--- src/rtl/regfile_wr_arb.sv ---
// regfile_wr_arb: merges pop-SP, write-back and debug writes onto the single register-file write port
// Ports: clk/rst (sync, active-high); wb_* write-back source; pop_* SP update from EX;
//   dbg_* held debug request with one-cycle dbg_ack; rf_* registered write port;
//   wb_stall/init_busy/q_count status; lk_reg/lk_hit/lk_data forwarding lookup.
// Build option: define RF_CLEAR_EN to zero every register except SP after the SP initialisation.
module regfile_wr_arb #(
  parameter int DATA_W = 32,
  parameter int ADDR_W = 5,
  parameter int SP_ADDR = 29,
  parameter logic [DATA_W-1:0] SP_RESET = 32'h00000FFF,
  parameter int QDEPTH = 2
) (
  input  logic              clk,
  input  logic              rst,
  input  logic              wb_we,
  input  logic [ADDR_W-1:0] wb_reg,
  input  logic [DATA_W-1:0] wb_data,
  input  logic              pop_we,
  input  logic [DATA_W-1:0] pop_data,
  input  logic              dbg_req,
  input  logic [ADDR_W-1:0] dbg_reg,
  input  logic [DATA_W-1:0] dbg_data,
  output logic              dbg_ack,
  output logic              rf_we,
  output logic [ADDR_W-1:0] rf_reg,
  output logic [DATA_W-1:0] rf_data,
  output logic              wb_stall,
  output logic              init_busy,
  output logic [2:0]        q_count,
  input  logic [ADDR_W-1:0] lk_reg,
  output logic              lk_hit,
  output logic [DATA_W-1:0] lk_data
);
  localparam int IW = (QDEPTH > 2) ? 2 : 1;
  localparam logic [ADDR_W-1:0] SP = ADDR_W'(SP_ADDR);
`ifdef RF_CLEAR_EN
  typedef enum logic [1:0] {INIT_SP, CLEAR, RUN} state_t;
  localparam logic [ADDR_W-1:0] FIRST = (SP == '0) ? ADDR_W'(1) : '0;
  localparam logic [ADDR_W-1:0] LAST = (SP == '1) ? ~ADDR_W'(1) : '1;
  logic [ADDR_W-1:0] clr_q, clr_d;
`else
  typedef enum logic {INIT_SP, RUN} state_t;
`endif
  state_t state_q, state_d;
  logic [ADDR_W-1:0] q_reg_q [QDEPTH];
  logic [ADDR_W-1:0] q_reg_d [QDEPTH];
  logic [DATA_W-1:0] q_data_q [QDEPTH];
  logic [DATA_W-1:0] q_data_d [QDEPTH];
  logic [2:0] count_q, count_d, n;
  logic rf_we_q, rf_we_d;
  logic [ADDR_W-1:0] rf_reg_q, rf_reg_d;
  logic [DATA_W-1:0] rf_data_q, rf_data_d;
  logic run, empty, wb_v, pop_g, deq, wb_g, dbg_g, enq;
  assign run = (state_q == RUN) & ~rst;
  assign init_busy = ~run;
  assign empty = count_q == '0;
  assign wb_stall = init_busy | (count_q == 3'(QDEPTH));
  assign wb_v = wb_we & ~wb_stall;
  assign pop_g = pop_we & ~wb_stall;
  assign deq = run & ~pop_g & ~empty;
  assign wb_g = wb_v & ~pop_g & empty;
  assign dbg_g = run & dbg_req & ~pop_we & ~wb_we & empty;
  // a write-back to SP that coincides with a pop is older than the pop and is dropped
  assign enq = wb_v & ~wb_g & ~(pop_g & (wb_reg == SP));
  assign dbg_ack = dbg_g;
  assign q_count = count_q;
  assign rf_we = rf_we_q;
  assign rf_reg = rf_reg_q;
  assign rf_data = rf_data_q;
  always_comb begin
    state_d = state_q;
    rf_we_d = 1'b1;
    rf_reg_d = rf_reg_q;
    rf_data_d = rf_data_q;
`ifdef RF_CLEAR_EN
    clr_d = clr_q;
`endif
    if (state_q == INIT_SP) begin
      rf_reg_d = SP;
      rf_data_d = SP_RESET;
`ifdef RF_CLEAR_EN
      state_d = CLEAR;
      clr_d = FIRST;
    end else if (state_q == CLEAR) begin
      rf_reg_d = clr_q;
      rf_data_d = '0;
      // step over SP so the clear issues one grant per cycle with no bubble
      clr_d = (clr_q + 1'b1 == SP) ? clr_q + 2'd2 : clr_q + 1'b1;
      state_d = (clr_q == LAST) ? RUN : CLEAR;
`else
      state_d = RUN;
`endif
    end else if (pop_g) begin
      rf_reg_d = SP;
      rf_data_d = pop_data;
    end else if (deq) begin
      rf_reg_d = q_reg_q[0];
      rf_data_d = q_data_q[0];
    end else if (wb_g) begin
      rf_reg_d = wb_reg;
      rf_data_d = wb_data;
    end else if (dbg_g) begin
      rf_reg_d = dbg_reg;
      rf_data_d = dbg_data;
    end else begin
      rf_we_d = 1'b0;
    end
  end
  // rebuild the queue packed from the head: drop the dequeued head and any SP entries a pop squashes
  always_comb begin
    n = '0;
    for (int i = 0; i < QDEPTH; i++) begin
      q_reg_d[i] = '0;
      q_data_d[i] = '0;
    end
    for (int i = 0; i < QDEPTH; i++)
      if ((3'(i) < count_q) && !(deq && i == 0) && !(pop_g && q_reg_q[i] == SP)) begin
        q_reg_d[IW'(n)] = q_reg_q[i];
        q_data_d[IW'(n)] = q_data_q[i];
        n = n + 3'd1;
      end
    if (enq) begin
      q_reg_d[IW'(n)] = wb_reg;
      q_data_d[IW'(n)] = wb_data;
      n = n + 3'd1;
    end
    count_d = n;
  end
  // later matches overwrite earlier ones, so the tail-most queue entry wins over the rf stage
  always_comb begin
    lk_hit = rf_we_q && (rf_reg_q == lk_reg);
    lk_data = lk_hit ? rf_data_q : '0;
    for (int i = 0; i < QDEPTH; i++)
      if ((3'(i) < count_q) && (q_reg_q[i] == lk_reg)) begin
        lk_hit = 1'b1;
        lk_data = q_data_q[i];
      end
  end
  always_ff @(posedge clk) begin
    if (rst) begin
      state_q <= INIT_SP;
      count_q <= '0;
      rf_we_q <= 1'b0;
      rf_reg_q <= '0;
      rf_data_q <= '0;
      q_reg_q <= '{default: '0};
      q_data_q <= '{default: '0};
`ifdef RF_CLEAR_EN
      clr_q <= '0;
`endif
    end else begin
      state_q <= state_d;
      count_q <= count_d;
      rf_we_q <= rf_we_d;
      rf_reg_q <= rf_reg_d;
      rf_data_q <= rf_data_d;
      q_reg_q <= q_reg_d;
      q_data_q <= q_data_d;
`ifdef RF_CLEAR_EN
      clr_q <= clr_d;
`endif
    end
  end
endmodule

--- config.mk ---
export PLATFORM = asap7
export DESIGN_NAME = regfile_wr_arb
export DESIGN_NICKNAME = d
export VERILOG_FILES = /design/src/rtl/regfile_wr_arb.sv
export SDC_FILE = /design/constraint.sdc
export NUM_CORES = 1
export LEC_CHECK = 0
export BUFFER_PORTS_ARGS = -buffer_cell BUFx2_ASAP7_75t_R
export CAP_MARGIN = 20
export CORE_MARGIN = 3
export CORE_UTILIZATION = 50
export CORNER = TC
export CTS_CLUSTER_SIZE = 12
export DETAILED_ROUTE_END_ITERATION = 7
export PLACE_DENSITY = 0.79
export SYNTH_ARGS = -nofsm -noshare
export SYNTH_HDL_FRONTEND = slang
export SYNTH_SLANG_ARGS = --single-unit
export TNS_END_PERCENT = 100
--- constraint.sdc ---
# times in ps, capacitances in fF
create_clock -name clk -period 859 [get_ports clk]
set_clock_uncertainty 15 [all_clocks]
set_input_delay 42.95 -clock clk [delete_from_list [all_inputs] [get_ports clk]]
set_output_delay 42.95 -clock clk [all_outputs]
set_load 2 [all_outputs]
--- asap7_excerpts/config.mk ---
# From asap7/config.mk (excerpt)
# The design's config.mk overrides what is set with ?=.
export DONT_USE_CELLS          = *x1p*_ASAP7* *xp*_ASAP7*
export DONT_USE_CELLS          += SDF* ICG*
export PLACE_DENSITY ?= 0.60
export MIN_ROUTING_LAYER       ?= M2
export MIN_CLK_ROUTING_LAYER   ?= M4
export MAX_ROUTING_LAYER       ?= M7
--- asap7_excerpts/tech.lef ---
# From asap7/lef/asap7_tech_1x_201209.lef (excerpt)
LAYER M1
  TYPE ROUTING ;
  DIRECTION VERTICAL ;
  PITCH 0.036 ;
  WIDTH 0.018 ;
END M1
LAYER M2
  TYPE ROUTING ;
  DIRECTION HORIZONTAL ;
  WIDTH 0.018 ;
  PITCH 0.045 0.036 ;
END M2
LAYER M3
  TYPE ROUTING ;
  DIRECTION VERTICAL ;
  PITCH 0.036 ;
  WIDTH 0.018 ;
END M3
LAYER M4
  TYPE ROUTING ;
  DIRECTION HORIZONTAL ;
  PITCH 0.048 ;
  WIDTH 0.024 ;
END M4
LAYER M5
  TYPE ROUTING ;
  DIRECTION VERTICAL ;
  PITCH 0.048 ;
  WIDTH 0.024 ;
END M5
LAYER M6
  TYPE ROUTING ;
  DIRECTION HORIZONTAL ;
  PITCH 0.064 ;
  WIDTH 0.032 ;
END M6
LAYER M7
  TYPE ROUTING ;
  DIRECTION VERTICAL ;
  PITCH 0.064 ;
  WIDTH 0.032 ;
  TYPE ROUTING ;
  DIRECTION VERTICAL ;
END M7
# From asap7/lef/asap7sc7p5t_28_R_1x_220121a.lef (excerpt)
SITE asap7sc7p5t
  CLASS CORE ;
  SIZE 0.054 BY 0.270 ;
END asap7sc7p5t
--- asap7_excerpts/setRC.tcl ---
# From asap7/setRC.tcl (excerpt)
# Resistance in kohm and capacitance in fF, per um of wire. Final timing uses extracted values instead.
set_layer_rc -layer M2 -resistance 4.62311E-02 -capacitance 1.84542E-01
set_layer_rc -layer M3 -resistance 3.63251E-02 -capacitance 1.53955E-01
set_layer_rc -layer M4 -resistance 2.03083E-02 -capacitance 1.89434E-01
set_layer_rc -layer M5 -resistance 1.93005E-02 -capacitance 1.71593E-01
set_layer_rc -layer M6 -resistance 1.18619E-02 -capacitance 1.76146E-01
set_layer_rc -layer M7 -resistance 1.25311E-02 -capacitance 1.47030E-01
set_wire_rc -signal -resistance 3.23151E-02 -capacitance 1.73323E-01
set_wire_rc -clock -resistance 5.13971E-02 -capacitance 1.44549E-01
--- asap7_excerpts/cells.lib ---
/* An excerpt, not the whole library; the values are those that the flow read. It holds, for a
   selection of cell families, the type with the most instances after synthesis (run 1). Some cells
   of the worst setup path after layout (run 1) are included. Some of that path's arcs have their
   delay table, in full. Units and nominal conditions, the same in each file, are given once. Other
   cells, attributes and tables are omitted. */
/* asap7/lib/NLDM/asap7sc7p5t_AO_RVT_TT_nldm_211120.lib.gz */
library (asap7sc7p5t_AO_RVT_TT_nldm_211120) {
  delay_model : table_lookup;
  capacitive_load_unit (1,ff);
  leakage_power_unit : "1pW";
  time_unit : "1ps";
  voltage_unit : "1V";
  input_threshold_pct_fall : 50;
  input_threshold_pct_rise : 50;
  nom_temperature : 25;
  nom_voltage : 0.7;
  output_threshold_pct_fall : 50;
  output_threshold_pct_rise : 50;
  slew_lower_threshold_pct_fall : 10;
  slew_lower_threshold_pct_rise : 10;
  slew_upper_threshold_pct_fall : 90;
  slew_upper_threshold_pct_rise : 90;
  operating_conditions (PVT_0P7V_25C) {
    process : 1;
    temperature : 25;
    voltage : 0.7;
  }
  cell (AO21x1_ASAP7_75t_R) {
    area : 0.08748;
    leakage_power () {
      value : 121.333;
    }
    pin (Y) {
      direction : output;
      function : "(A1 * A2) + (B)";
      max_capacitance : 46.08;
    }
    pin (A1) {
      direction : input;
      capacitance : 0.556025;
      rise_capacitance : 0.556025;
      fall_capacitance : 0.547479;
    }
    pin (A2) {
      direction : input;
      capacitance : 0.57002;
      rise_capacitance : 0.57002;
      fall_capacitance : 0.56961;
    }
    pin (B) {
      direction : input;
      capacitance : 0.570737;
      rise_capacitance : 0.56451;
      fall_capacitance : 0.570737;
    }
  }
}
/* asap7/lib/NLDM/asap7sc7p5t_INVBUF_RVT_TT_nldm_220122.lib.gz */
library (asap7sc7p5t_INVBUF_RVT_TT_nldm_211120) {
  lu_table_template (delay_template_7x7_x1) {
    variable_1 : input_net_transition;
    variable_2 : total_output_net_capacitance;
  }
  cell (INVx1_ASAP7_75t_R) {
    area : 0.04374;
    leakage_power () {
      value : 51.1588;
    }
    pin (Y) {
      direction : output;
      function : "!A";
      max_capacitance : 46.08;
    }
    pin (A) {
      direction : input;
      capacitance : 0.619928;
      rise_capacitance : 0.619928;
      fall_capacitance : 0.619647;
    }
  }
  cell (INVx4_ASAP7_75t_R) {
    area : 0.08748;
    pin (Y) {
      direction : output;
      function : "!A";
      max_capacitance : 184.32;
      timing () {
        related_pin : "A";
        timing_sense : negative_unate;
        timing_type : combinational;
        cell_fall (delay_template_7x7_x1) {
          index_1 ("5, 10, 20, 40, 80, 160, 320");
          index_2 ("2.88, 5.76, 11.52, 23.04, 46.08, 92.16, 184.32");
          values ( \
            "5.77387, 8.1719, 12.8876, 22.3056, 41.0858, 78.6737, 153.832", \
            "7.3937, 9.92727, 14.6436, 24.0479, 42.7903, 80.4096, 155.504", \
            "9.68742, 13.0611, 18.2537, 27.7135, 46.4989, 84.037, 159.265", \
            "12.6876, 17.405, 24.3913, 34.9901, 53.5655, 91.2315, 166.59", \
            "16.5167, 23.0462, 32.7445, 46.9008, 68.0923, 105.41, 180.271", \
            "21.3209, 30.2569, 43.6063, 62.9161, 92.1205, 134.655, 209.699", \
            "26.8802, 39.1896, 57.7266, 84.6504, 124.323, 182.389, 268.219" \
          );
        }
      }
    }
    pin (A) {
      direction : input;
      capacitance : 2.33645;
      rise_capacitance : 2.3361;
      fall_capacitance : 2.33645;
    }
  }
}
/* asap7/lib/NLDM/asap7sc7p5t_OA_RVT_TT_nldm_211120.lib.gz */
library (asap7sc7p5t_OA_RVT_TT_nldm_211120) {
  lu_table_template (delay_template_7x7_x1) {
    variable_1 : input_net_transition;
    variable_2 : total_output_net_capacitance;
  }
  cell (OAI21x1_ASAP7_75t_R) {
    area : 0.11664;
    pin (Y) {
      direction : output;
      function : "(!A1 * !A2) + (!B)";
      max_capacitance : 46.08;
      timing () {
        related_pin : "A1";
        timing_sense : negative_unate;
        timing_type : combinational;
        cell_rise (delay_template_7x7_x1) {
          index_1 ("5, 10, 20, 40, 80, 160, 320");
          index_2 ("0.72, 1.44, 2.88, 5.76, 11.52, 23.04, 46.08");
          values ( \
            "10.3316, 13.1814, 18.8372, 30.0249, 52.3277, 96.8692, 185.869", \
            "11.8486, 14.727, 20.4185, 31.5702, 53.9106, 98.4307, 187.404", \
            "14.9952, 18.023, 23.7343, 34.8714, 57.1136, 101.681, 190.586", \
            "19.4931, 23.4895, 30.292, 41.7025, 63.7443, 108.134, 197.146", \
            "25.6414, 30.8957, 39.9554, 54.438, 77.4349, 121.961, 210.727", \
            "34.0132, 41.0289, 53.0984, 72.1754, 102.44, 149.52, 238.686", \
            "46.4748, 55.475, 71.1027, 96.6761, 136.315, 198.535, 293.891" \
          );
        }
      }
    }
    pin (A1) {
      direction : input;
      capacitance : 1.1124;
      rise_capacitance : 1.1124;
      fall_capacitance : 1.09705;
    }
    pin (A2) {
      direction : input;
      capacitance : 0.952497;
      rise_capacitance : 0.952497;
      fall_capacitance : 0.952422;
    }
    pin (B) {
      direction : input;
      capacitance : 1.25069;
      rise_capacitance : 1.24855;
      fall_capacitance : 1.25069;
    }
  }
}
/* asap7/lib/NLDM/asap7sc7p5t_SEQ_RVT_TT_nldm_220123.lib */
library (asap7sc7p5t_SEQ_RVT_TT_nldm_220123) {
  cell (DFFHQNx1_ASAP7_75t_R) {
    area : 0.2916;
    leakage_power () {
      value : 229.737;
    }
    pin (QN) {
      direction : output;
      function : "IQN";
      max_capacitance : 46.08;
    }
    pin (CLK) {
      direction : input;
      capacitance : 0.474736;
      rise_capacitance : 0.474467;
      fall_capacitance : 0.474736;
    }
    pin (D) {
      direction : input;
      capacitance : 0.558822;
      rise_capacitance : 0.558822;
      fall_capacitance : 0.555706;
    }
    ff (IQN,IQNN) {
      clocked_on : "CLK";
      next_state : "!D";
    }
  }
}
[Cells and area after synthesis (run 1), for the excerpt's cell types]
Cells by type
  DFFHQNx1: count 115, area of all instances 33.534 um2
  INVx1: count 88, area of all instances 3.849 um2
  AO21x1: count 87, area of all instances 7.611 um2
  OAI21x1: count 24, area of all instances 2.799 um2
  INVx4: count 1, area of all instances 0.087 um2
  other types (30): count 619, area of all instances 66.893 um2
  all cells: count 934, area of all instances 114.774 um2

[Worst setup path after layout (run 1), arc by arc]
With extracted wires. A load is pins plus wire; the timer also models wire resistance, so a delay can differ from the table's value at that load.
Launch
  path kind: flip-flop to flip-flop
  launch clock arrival: 82.2 ps
Arcs
  DFFHQNx1: pins CLK->QN, transitions rise->fall, input wire delay 0.0 ps, input transition 14.0 ps, fanout 2, output load 2.77 fF, arc delay 61.2 ps, output arrival 143.4 ps
  NOR2x2: pins A->Y, transitions fall->rise, input wire delay 0.2 ps, input transition 34.6 ps, fanout 46, output load 30.67 fF, arc delay 69.4 ps, output arrival 213.0 ps
  INVx4: pins A->Y, transitions rise->fall, input wire delay 9.8 ps, input transition 151.5 ps, fanout 9, output load 8.00 fF, arc delay 33.8 ps, output arrival 256.7 ps
  AO211x2: pins C->Y, transitions fall->fall, input wire delay 1.5 ps, input transition 45.4 ps, fanout 15, output load 17.76 fF, arc delay 57.3 ps, output arrival 315.5 ps
  OAI21x1: pins A1->Y, transitions fall->rise, input wire delay 1.6 ps, input transition 74.5 ps, fanout 4, output load 3.25 fF, arc delay 40.4 ps, output arrival 357.4 ps
  INVx2: pins A->Y, transitions rise->fall, input wire delay 0.2 ps, input transition 49.3 ps, fanout 37, output load 26.37 fF, arc delay 60.0 ps, output arrival 417.7 ps
  OR3x1: pins A->Y, transitions fall->fall, input wire delay 1.8 ps, input transition 101.7 ps, fanout 39, output load 28.47 fF, arc delay 137.8 ps, output arrival 557.3 ps
  OA222x2: pins C1->Y, transitions fall->fall, input wire delay 7.4 ps, input transition 214.0 ps, fanout 1, output load 0.93 fF, arc delay 75.8 ps, output arrival 640.6 ps
  AOI221x1: pins B1->Y, transitions fall->rise, input wire delay 0.1 ps, input transition 17.4 ps, fanout 1, output load 0.65 fF, arc delay 15.8 ps, output arrival 656.4 ps
End of the path
  data arrival time: 656.5 ps
  data required time: 904.4 ps
  setup slack: 247.9 ps

==> impl_metrics.json, run 1 <==
{
  "clock_latency_ps": 86,
  "gp_congestion": 0.590,
  "timing.setup.tns_ps": 0,
  "clockRootBuffer": "BUFx4_ASAP7_75t_R",
  "drt-total-wl_um": 3560,
  "grt_use_total_pct": 9.13,
  "ys_top_cells_by_area": "DFFHQNx1_ASAP7_75t_R (29%), OA211x2_ASAP7_75t_R (7.5%), AO21x1_ASAP7_75t_R (6.6%)",
  "postSynthRegisterBits": 115,
  "die_width_um": 21.2,
  "r2r_end": "q_data_q[58]",
  "detail_route.iter0.violations": 238,
  "max_cap_viol_count": 0,
  "clk_pin_slew_ps": 15,
  "run_status": "finished, final reports clean",
  "cts_buffers": 17,
  "io_buffer_count": 191,
  "number_of_flip_flops_in_the_largest_register": 64,
  "worst-setup-path-type": "reg2reg",
  "timing.critical_path.from_type": "flop",
  "syn-cell-area_um2": 115,
  "slew-limit-headroom_pct": 14.1,
  "pin_count_of_the_biggest_net_entering_global_routing": 57,
  "yosys.cell_types.count": 35,
  "multi_input_gate_area_um2": 70.1,
  "max-vdd-ir-drop_v": 0.00141,
  "worst-endpoint-arrival_ps": 656,
  "drc_errors": 0,
  "dp.final_hpwl_um": 2480,
  "fp-row-count": 55,
  "cts_setup_buffers": 0,
  "drtPass1Iterations": 5,
  "critPathRequiredTime_ps": 904,
  "num-fill-cells": 1189,
  "hold-path-endpoint": "rf_data[6]",
  "post_drt_wl_per_cell_um": 2.80,
  "holdCritStartpoint": "dbg_data[6]",
  "beginning_of_the_worst_register_to_register_path": "state_q",
  "r2r_cells": 8,
  "cellLeakagePower_nw": 129,
  "timing.reg2reg.setup_slack_ps": 248,
  "height_of_the_chip_um": 21.2,
  "finalHoldWorstSlack_ps": 2.77,
  "vias": 10314,
  "cts_resized": 0,
  "timing.critical_path.fanout_max": 46,
  "clk_path_buf_depth": 2,
  "regArea_um2": 33.5,
  "synth.net_count": 1051,
  "critical_path_sink_type": "flop",
  "fmaxAchievable_mhz": 1640,
  "io_pins": 193,
  "place_area_um2": 126,
  "totalPowerFinal_uw": 416,
  "global_route.overflow_total": 0,
  "grt_setup_unrepaired": "no",
  "whs_path_depth": 5,
  "seq_area_frac_synth_pct": 29.2,
  "layout-drive-gt1-share_pct": 47.8,
  "design.die.area_um2": 447,
  "synthDominantAreaCellType": "DFFHQNx1_ASAP7_75t_R",
  "period_needed_ps": 611,
  "period_share_pct": 71.1,
  "design.final.nets": 1265,
  "area.growth.synth_to_final_pct": 19.7,
  "sinks_on_the_clock_net": 115,
  "antennaDiodeCount": 0,
  "final_max_slew_viol_count": 0,
  "floorplan.core_area_um2": 225,
  "final_design_area_no_fill_um2": 137,
  "ys_warn_count": 1,
  "tritoncts": "built",
  "grt_pass1_vias": 9084,
  "global_route_wire_length_before_repair_um": 5210,
  "worst_slew_pin_slew_ps": 275,
  "syn_inst": 934,
  "via_per_inst": 8.11,
  "postSynthAreaPerCell_um2": 0.123,
  "ant_nets": 0,
  "final-hold-violation-count": 0,
  "power_density_nw_per_um2": 3030,
  "registers.top_by_ff_count": "q_data_q",
  "yosysTopAreaCellShare_pct": 29.2,
  "min_path_type": "in2reg",
  "cts_htree_levels": 4,
  "setup-violations-final": 0,
  "fin_util_pct": 61.2,
  "starting_density_pct": 51.1
}
[placed cells by master (no fill, tap or decap), drive strengths merged]
cell type / synthesis / final
DFFHQN: 115 / 115
TIELO: 1 / 1
XNOR2: 8 / 8
AO221: 17 / 17
AO211: 1 / 1
AOI221: 22 / 22
AOI21: 19 / 19
BUF: 93 / 315
INV: 92 / 97
AND2: 44 / 44
OR4: 2 / 2
AO21: 87 / 87
OAI21: 24 / 24
XOR2: 4 / 4
AND4: 3 / 3
AO32: 21 / 21
AOI211: 13 / 13
NAND2: 53 / 53
OR5: 4 / 4
FA: 1 / 1
OA222: 19 / 19
AO22: 2 / 2
OAI22: 33 / 33
OA211: 74 / 74
AND5: 2 / 2
AND3: 10 / 10
OA21: 56 / 56
OR3: 31 / 31
OR2: 22 / 22
NOR2: 61 / 61
[worst max-delay path by stage]
| stage | from | slack [ps] | endpoint |
|---|---|---|---|
| after global placement | rst | 274 | q_data_q[51] |
| final | state_q | 248 | q_data_q[58] |
| after CTS | state_q | 263 | q_data_q[48] |
| after global routing | state_q | 228 | q_data_q[53] |
| after detailed placement | rst | 270 | q_data_q[50] |
| after floorplan | q_reg_q[8] | 491 | lk_data[12] |
[worst max-delay path, cell delays in order (launching register included)]
cell and delay, ps:
DFFHQNx1_ASAP7_75t_R 61, NOR2x2_ASAP7_75t_R 69, INVx4_ASAP7_75t_R 34, AO211x2_ASAP7_75t_R 57, OAI21x1_ASAP7_75t_R 40, INVx2_ASAP7_75t_R 60
OR3x1_ASAP7_75t_R 138, OA222x2_ASAP7_75t_R 76, AOI221x1_ASAP7_75t_R 16
[final cells by class]
class,count,area share [%]
well taps,110,2.33
multi-input cells,633,51.0
tie cells,1,0.0318
flip-flops and latches,115,24.4
repair buffers,288,15.4
inverters,92,3.00
clock inverters,5,0.287
clock buffers,27,3.52
[synthesized netlist by cell type]
library cell	count
INVx1_ASAP7_75t_R	88
AO221x1_ASAP7_75t_R	17
INVx2_ASAP7_75t_R	3
NAND2x2_ASAP7_75t_R	1
NOR2x2_ASAP7_75t_R	1
XNOR2x2_ASAP7_75t_R	8
OR3x1_ASAP7_75t_R	31
AND5x1_ASAP7_75t_R	2
OA21x2_ASAP7_75t_R	56
AOI21x1_ASAP7_75t_R	19
NAND2x1_ASAP7_75t_R	52
AO21x1_ASAP7_75t_R	87
AO22x1_ASAP7_75t_R	2
OR2x2_ASAP7_75t_R	22
AND4x1_ASAP7_75t_R	3
AO32x1_ASAP7_75t_R	21
BUFx3_ASAP7_75t_R	15
XOR2x2_ASAP7_75t_R	4
AND2x2_ASAP7_75t_R	44
OAI21x1_ASAP7_75t_R	24
FAx1_ASAP7_75t_R	1
AOI211x1_ASAP7_75t_R	13
BUFx2_ASAP7_75t_R	78
TIELOx1_ASAP7_75t_R	1
OR5x1_ASAP7_75t_R	4
OA222x2_ASAP7_75t_R	19
NOR2x1_ASAP7_75t_R	60
OR4x1_ASAP7_75t_R	2
AO211x2_ASAP7_75t_R	1
DFFHQNx1_ASAP7_75t_R	115
AOI221x1_ASAP7_75t_R	22
OA211x2_ASAP7_75t_R	74
AND3x1_ASAP7_75t_R	10
INVx4_ASAP7_75t_R	1
OAI22x1_ASAP7_75t_R	33
[stage by stage]
stage	cells	setup slack [ps]
floorplan	934	491
global placement	1153	274
detailed placement	1153	270
CTS	1269	263
global route	1271	228
finish	1271	248
[power breakdown]
part,switching (mW),internal (mW),leakage [nW],total (mW)
clock,0.0691,0.115,7.44,0.184
sequential,0.00473,0.165,25.4,0.170
combinational,0.0313,0.0314,95.9,0.0628
total,0.105,0.311,129,0.416
[metal layers]
metal | wire length [um] | track usage (%) | up-vias
M7 | 0 | 0 | -
M6 | 9 | 0 | 0
M5 | 238 | 3.94 | 4
M4 | 529 | 5.09 | 170
M3 | 1610 | 16.9 | 895
M2 | 1170 | 18.9 | 5436
M1 | - | - | 3809
[cells by family (layout without fill, tap and decap cells)]
| kind of cell | count (synthesis) | in the layout | share of synthesized area, % |
|---|---|---|---|
| compound gates | 388 | 388 | 41.2 |
| xor+xnor | 12 | 12 | 1.68 |
| fa+ha+maj | 1 | 1 | 0.178 |
| buf+inv | 185 | 412 | 9.68 |
| flops | 115 | 115 | 29.2 |
| other cells | 1 | 1 | 0.0381 |
| simple gates | 232 | 232 | 18.0 |
[repair_timing]
action                                  CTS  global route
hold buffers                             84             2
endpoints found under the setup margin    0             0
endpoints found under the hold margin    85             2
No activity file was read; power rests on OpenSTA's default activity.
==> inputs of run 2 (changes only) <==
==> constraint.sdc (replaced) <==
# times in ps, capacitances in fF
create_clock -name clk -period 570 [get_ports clk]
set_clock_uncertainty 15 [all_clocks]
set_input_delay 28.5 -clock clk [delete_from_list [all_inputs] [get_ports clk]]
set_output_delay 28.5 -clock clk [all_outputs]
set_load 2 [all_outputs]
==> impl_metrics.json, run 2 (same netlist as run 1, synthesis figures left out) <==
{
  "power.switching_fraction_pct": 24.1,
  "vias": 10848,
  "slew-limit-headroom_pct": 23.9,
  "design.die.area_um2": 447,
  "clockRootBuffer": "BUFx4_ASAP7_75t_R",
  "clk_pin_slew_ps": 14,
  "grt_setup_unrepaired": "no",
  "worst_slew_pin_slew_ps": 243,
  "cts_buffers": 17,
  "fmaxAchievable_mhz": 1910,
  "io_pins": 193,
  "dp.final_hpwl_um": 2560,
  "critPathRequiredTime_ps": 527,
  "die_width_um": 21.2,
  "fp-row-count": 55,
  "pin_count_of_the_biggest_net_entering_global_routing": 50,
  "layout-drive-gt1-share_pct": 51.4,
  "number_of_flip_flops_in_the_largest_register": 64,
  "cpLargestDelayFamily": "simple AND/OR/NAND/NOR gates",
  "post_drt_wl_per_cell_um": 2.70,
  "critical-path-max-stage-delay_ps": 76,
  "place_area_um2": 127,
  "cts_resized": 0,
  "cts_htree_levels": 4,
  "drt-total-wl_um": 3670,
  "drtPass1Iterations": 4,
  "sequentialPowerShare_pct": 37.9,
  "area.growth.synth_to_final_pct": 26.0,
  "run_status": "finished, final reports clean",
  "crit_slowest_cell": "NAND2x1_ASAP7_75t_R",
  "ant_nets": 0,
  "postCtsHoldBufs": 158,
  "power_density_nw_per_um2": 4670,
  "global_route_wire_length_before_repair_um": 5410,
  "netSwitchingPower_uw": 163,
  "setup-violations-final": 0,
  "ordered_list_of_cells_on_the_worst_path": "XNOR2x2, OR5x1, OR3x1, NAND2x1, BUFx6f, OAI22x1, AO21x1, BUFx2",
  "cell_internal_pwr_uw": 512,
  "tritoncts": "built",
  "power_frac_clock_pct": 46.4,
  "registers.top_by_ff_count": "q_data_q",
  "clk_path_buf_depth": 2,
  "cellLeakagePower_nw": 137,
  "sinks_on_the_clock_net": 115,
  "clock_latency_ps": 84,
  "worst-endpoint-arrival_ps": 479,
  "max-vdd-ir-drop_v": 0.00272,
  "floorplan.core_area_um2": 225,
  "period_needed_ps": 523,
  "io_buffer_count": 191,
  "via_per_inst": 7.99,
  "max_cap_viol_count": 0,
  "timing.critical_path.from_type": "flop",
  "worst-setup-path-type": "reg2out",
  "final_max_slew_viol_count": 0,
  "final_design_area_no_fill_um2": 145,
  "min_path_type": "in2reg",
  "antennaDiodeCount": 0,
  "critical_path_sink_type": "output port",
  "height_of_the_chip_um": 21.2,
  "finalHoldWorstSlack_ps": 2.55,
  "num-fill-cells": 1068,
  "global_route.overflow_total": 0,
  "cts_setup_buffers": 0,
  "period_share_pct": 91.7,
  "cp.buffers_inverters": 2,
  "final-hold-violation-count": 0,
  "design.final.nets": 1352,
  "grt_use_total_pct": 9.39,
  "timing.critical_path.fanout_max": 20,
  "gp_congestion": 0.578,
  "starting_density_pct": 51.1,
  "most-common-layout-cells": "BUFx2_ASAP7_75t_R (357), DFFHQNx1_ASAP7_75t_R (115), INVx1_ASAP7_75t_R (87), AO21x1_ASAP7_75t_R (87), OA211x2_ASAP7_75t_R (74)",
  "p_comb_share_pct": 15.7,
  "grt_pass1_vias": 9749,
  "drc_errors": 0,
  "final_common_cell": "BUFx2_ASAP7_75t_R",
  "detail_route.iter0.violations": 287,
  "timing.setup.tns_ps": 0
}
[run 2: changes by cell type in the layout (fill, tap and decap cells not counted), sizes merged]
cell	delta
INV	-2
BUF	+89
[run 2: worst paths after layout]
| kind | end | slack [ps] | from | depth (start not counted) |
|---|---|---|---|---|
| min | q_data_q[43] | 3 | wb_data[11] | 5 |
| min reg2reg | rf_reg[3] | 55 | rf_reg[3] | 1 |
| max | lk_data[28] | 47 | q_reg_q[8] | 8 |
| max reg2reg | q_data_q[56] | 94 | state_q | 8 |
[run 2: per-layer routing]
layer / track usage [%] / wire (um) / share of wire, % / up-vias
M4: 4.25 / 530 / 14 / 178
M5: 4.55 / 276 / 7.5 / 4
M6: 0 / 0 / 0 / 0
M3: 17.9 / 1670 / 46 / 991
M1: - / - / - / 3983
M2: 19.3 / 1190 / 32 / 5692
M7: 0 / 0 / 0 / -
[run 2: area by class of cell]
class / count / area, um^2 / area share [%]
clock inverters: 3 / 0.219 / 0.151
clock buffers: 29 / 5.76 / 3.98
flip-flops and latches: 115 / 33.5 / 23.2
well taps: 110 / 3.21 / 2.22
multi-input cells: 633 / 70.1 / 48.4
tie cells: 1 / 0.0437 / 0.0302
inverters: 92 / 4.13 / 2.85
repair buffers: 375 / 27.7 / 19.1
[run 2: through the flow]
| stage | total power [mW] | std cells | worst slack [ps] | utilization, % |
|---|---|---|---|---|
| 2_1_floorplan | 0.318 | 934 | 216 | - |
| 6_report | 0.676 | 1358 | 47.4 | 64.4 |
| 4_1_cts | 0.674 | 1352 | 50.1 | 64.2 |
| 3_5_place_dp | 0.347 | 1162 | 107 | 56.4 |
| 5_1_grt | 0.689 | 1358 | 33.5 | 64.4 |
| 3_3_place_gp | 0.347 | 1162 | 115 | 56.4 |
[run 2: power by group through the flow]
stage / logic (mW) / clock network [mW] / registers, mW
floorplan: 0.0567 / 0 / 0.261
global placement: 0.0842 / 0 / 0.263
detailed placement: 0.0846 / 0 / 0.263
CTS: 0.104 / 0.314 / 0.256
global route: 0.110 / 0.323 / 0.256
finish: 0.106 / 0.314 / 0.256
[run 2: tightest hold or removal path, cell delays in order]
cell	delay [ps]
BUFx2_ASAP7_75t_R	16
BUFx2_ASAP7_75t_R	19
INVx1_ASAP7_75t_R	11
OAI21x1_ASAP7_75t_R	9
OA211x2_ASAP7_75t_R	29
==> inputs of run 3 (changes only) <==
==> constraint.sdc (replaced) <==
# times in ps, capacitances in fF
create_clock -name clk -period 570 [get_ports clk]
set_clock_uncertainty 15 [all_clocks]
set_input_delay 28.5 -clock clk [delete_from_list [all_inputs] [get_ports clk]]
set_output_delay 28.5 -clock clk [all_outputs]
set_load 5 [all_outputs]
==> impl_metrics.json, run 3 (same netlist as run 1, synthesis figures left out) <==
{
  "global_route.usage.m2_pct": 19.1,
  "wl_m4_um": 562,
  "critPathRequiredTime_ps": 527,
  "detail_route.wirelength.m2_um": 1170,
  "clk_path_buf_depth": 2,
  "grtUsagem4_pct": 4.54,
  "max_cap_viol_count": 0,
  "clk_pin_slew_ps": 15,
  "final-hold-violation-count": 0,
  "regArea_um2": 33.5,
  "netSwitchingPower_uw": 169,
  "antennaDiodeCount": 0,
  "global_route_wire_length_before_repair_um": 5390,
  "run_status": "finished, final reports clean",
  "worst_slew_pin_slew_ps": 212,
  "grt_use_total_pct": 9.40,
  "starting_density_pct": 51.1,
  "beginning_of_the_worst_register_to_register_path": "state_q",
  "p_comb_share_pct": 17.5,
  "grt_most_used_layer": "M2",
  "floorplan.core_area_um2": 225,
  "drtPass1Iterations": 4,
  "slew-limit-headroom_pct": 33.6,
  "drt-total-wl_um": 3670,
  "totalPowerFinal_uw": 643,
  "detail_route.iter0.violations": 287,
  "most-common-layout-cells": "BUFx2_ASAP7_75t_R (361), DFFHQNx1_ASAP7_75t_R (115), INVx1_ASAP7_75t_R (87), AO21x1_ASAP7_75t_R (87), OA211x2_ASAP7_75t_R (74)",
  "design.die.area_um2": 447,
  "clock_latency_ps": 83,
  "grt_m3_usage_pct": 18.6,
  "cell_internal_pwr_uw": 473,
  "gp_congestion": 0.590,
  "cts_buffers": 17,
  "cts_setup_buffers": 0,
  "io_buffer_count": 191,
  "cellLeakagePower_nw": 136,
  "period_needed_ps": 485,
  "max-vdd-ir-drop_v": 0.00253,
  "via_per_inst": 7.95,
  "cts_htree_levels": 4,
  "global_route.overflow_total": 0,
  "fp-row-count": 55,
  "worst_slack_ps": 84.7,
  "area.growth.synth_to_final_pct": 25.5,
  "num-fill-cells": 1120,
  "drc_errors": 0,
  "multi_input_gate_area_um2": 70.1,
  "pin_count_of_the_biggest_net_entering_global_routing": 50,
  "grt_pass1_vias": 9672,
  "grt_setup_unrepaired": "no",
  "power.switching_fraction_pct": 26.4,
  "timing.setup.tns_ps": 0,
  "registers.top_by_ff_count": "q_data_q",
  "post_drt_wl_per_cell_um": 2.69,
  "fmaxAchievable_mhz": 2060,
  "period_share_pct": 85.1,
  "cts_resized": 0,
  "ant_nets": 0,
  "worst-endpoint-arrival_ps": 442,
  "power_density_nw_per_um2": 4460,
  "sequentialPowerShare_pct": 39.8,
  "io_pins": 193,
  "number_of_flip_flops_in_the_largest_register": 64,
  "timing.critical_path.fanout_max": 33,
  "height_of_the_chip_um": 21.2,
  "dp_slack_ps": 110,
  "final_max_slew_viol_count": 0,
  "holdCritStartpoint": "dbg_data[24]",
  "power_frac_clock_pct": 42.7,
  "min_path_type": "in2reg",
  "dp.final_hpwl_um": 2540,
  "clockRootBuffer": "BUFx4_ASAP7_75t_R",
  "vias": 10824,
  "timing.critical_path.from_type": "flop",
  "critical_path_sink_type": "output port",
  "sinks_on_the_clock_net": 115,
  "m3_wirelength_um": 1730,
  "startpoint": "q_reg_q[8]",
  "setup-violations-final": 0,
  "design.final.nets": 1356,
  "worst-setup-path-type": "reg2out",
  "final_common_cell": "BUFx2_ASAP7_75t_R",
  "layout-drive-gt1-share_pct": 51.6,
  "tritoncts": "built",
  "die_width_um": 21.2
}
[run 3: cell type report]
cell class	instances	share of cell area (%)
Clock inverter	6	0.324
Multi-Input combinational cell	633	48.6
Clock buffer	26	3.26
Sequential cell	115	23.3
Tap cell	110	2.23
Tie cell	1	0.0304
Timing Repair Buffer	379	19.4
Inverter	92	2.86
[run 3: metrics by stage]
stage                     utilization, %  cells  cell area, um^2  hold slack [ps]
after detailed placement            56.5   1163              127             42.3
after floorplan                        -    934              115             22.2
after CTS                           63.9   1353              143            0.662
final                               64.2   1362              144             4.09
after global routing                64.2   1362              144            0.211
after global placement              56.5   1163              127             42.0
[run 3: critical path, stage by stage (launching register included)]
cell	delay, ps
DFFHQNx1_ASAP7_75t_R	71
XNOR2x2_ASAP7_75t_R	44
OR5x1_ASAP7_75t_R	41
OR3x1_ASAP7_75t_R	33
BUFx3_ASAP7_75t_R	69
NAND2x1_ASAP7_75t_R	34
NOR2x1_ASAP7_75t_R	16
INVx1_ASAP7_75t_R	10
BUFx2_ASAP7_75t_R	27
[run 3: final timing paths]
path	to	slack [ps]	cells past startpoint
worst max-delay path	lk_hit	85	8
worst min-delay path	rf_data[24]	4	4
worst max register to register	q_data_q[53]	94	8
worst min register to register	rf_reg[2]	53	1
[run 3: what timing repair did]
action / CTS / global route
endpoints found under the hold margin: 111 / 9
hold buffers: 158 / 9
setup endpoints to repair: 0 / 0
[run 3: layer usage]
metal | part of all wire (%) | vias up
M5 | 5.6 | 0
M6 | 0 | 0
M1 | - | 3991
M3 | 47 | 957
M2 | 32 | 5714
M4 | 15 | 162
M7 | 0 | -
[run 3: power by group through the flow]
stage               Sequential, mW  Clock, mW  Combinational (mW)
floorplan                    0.261          0              0.0627
global placement             0.263          0              0.0902
detailed placement           0.263          0              0.0906
CTS                          0.256      0.274               0.110
global route                 0.256      0.282               0.117
finish                       0.256      0.274               0.113
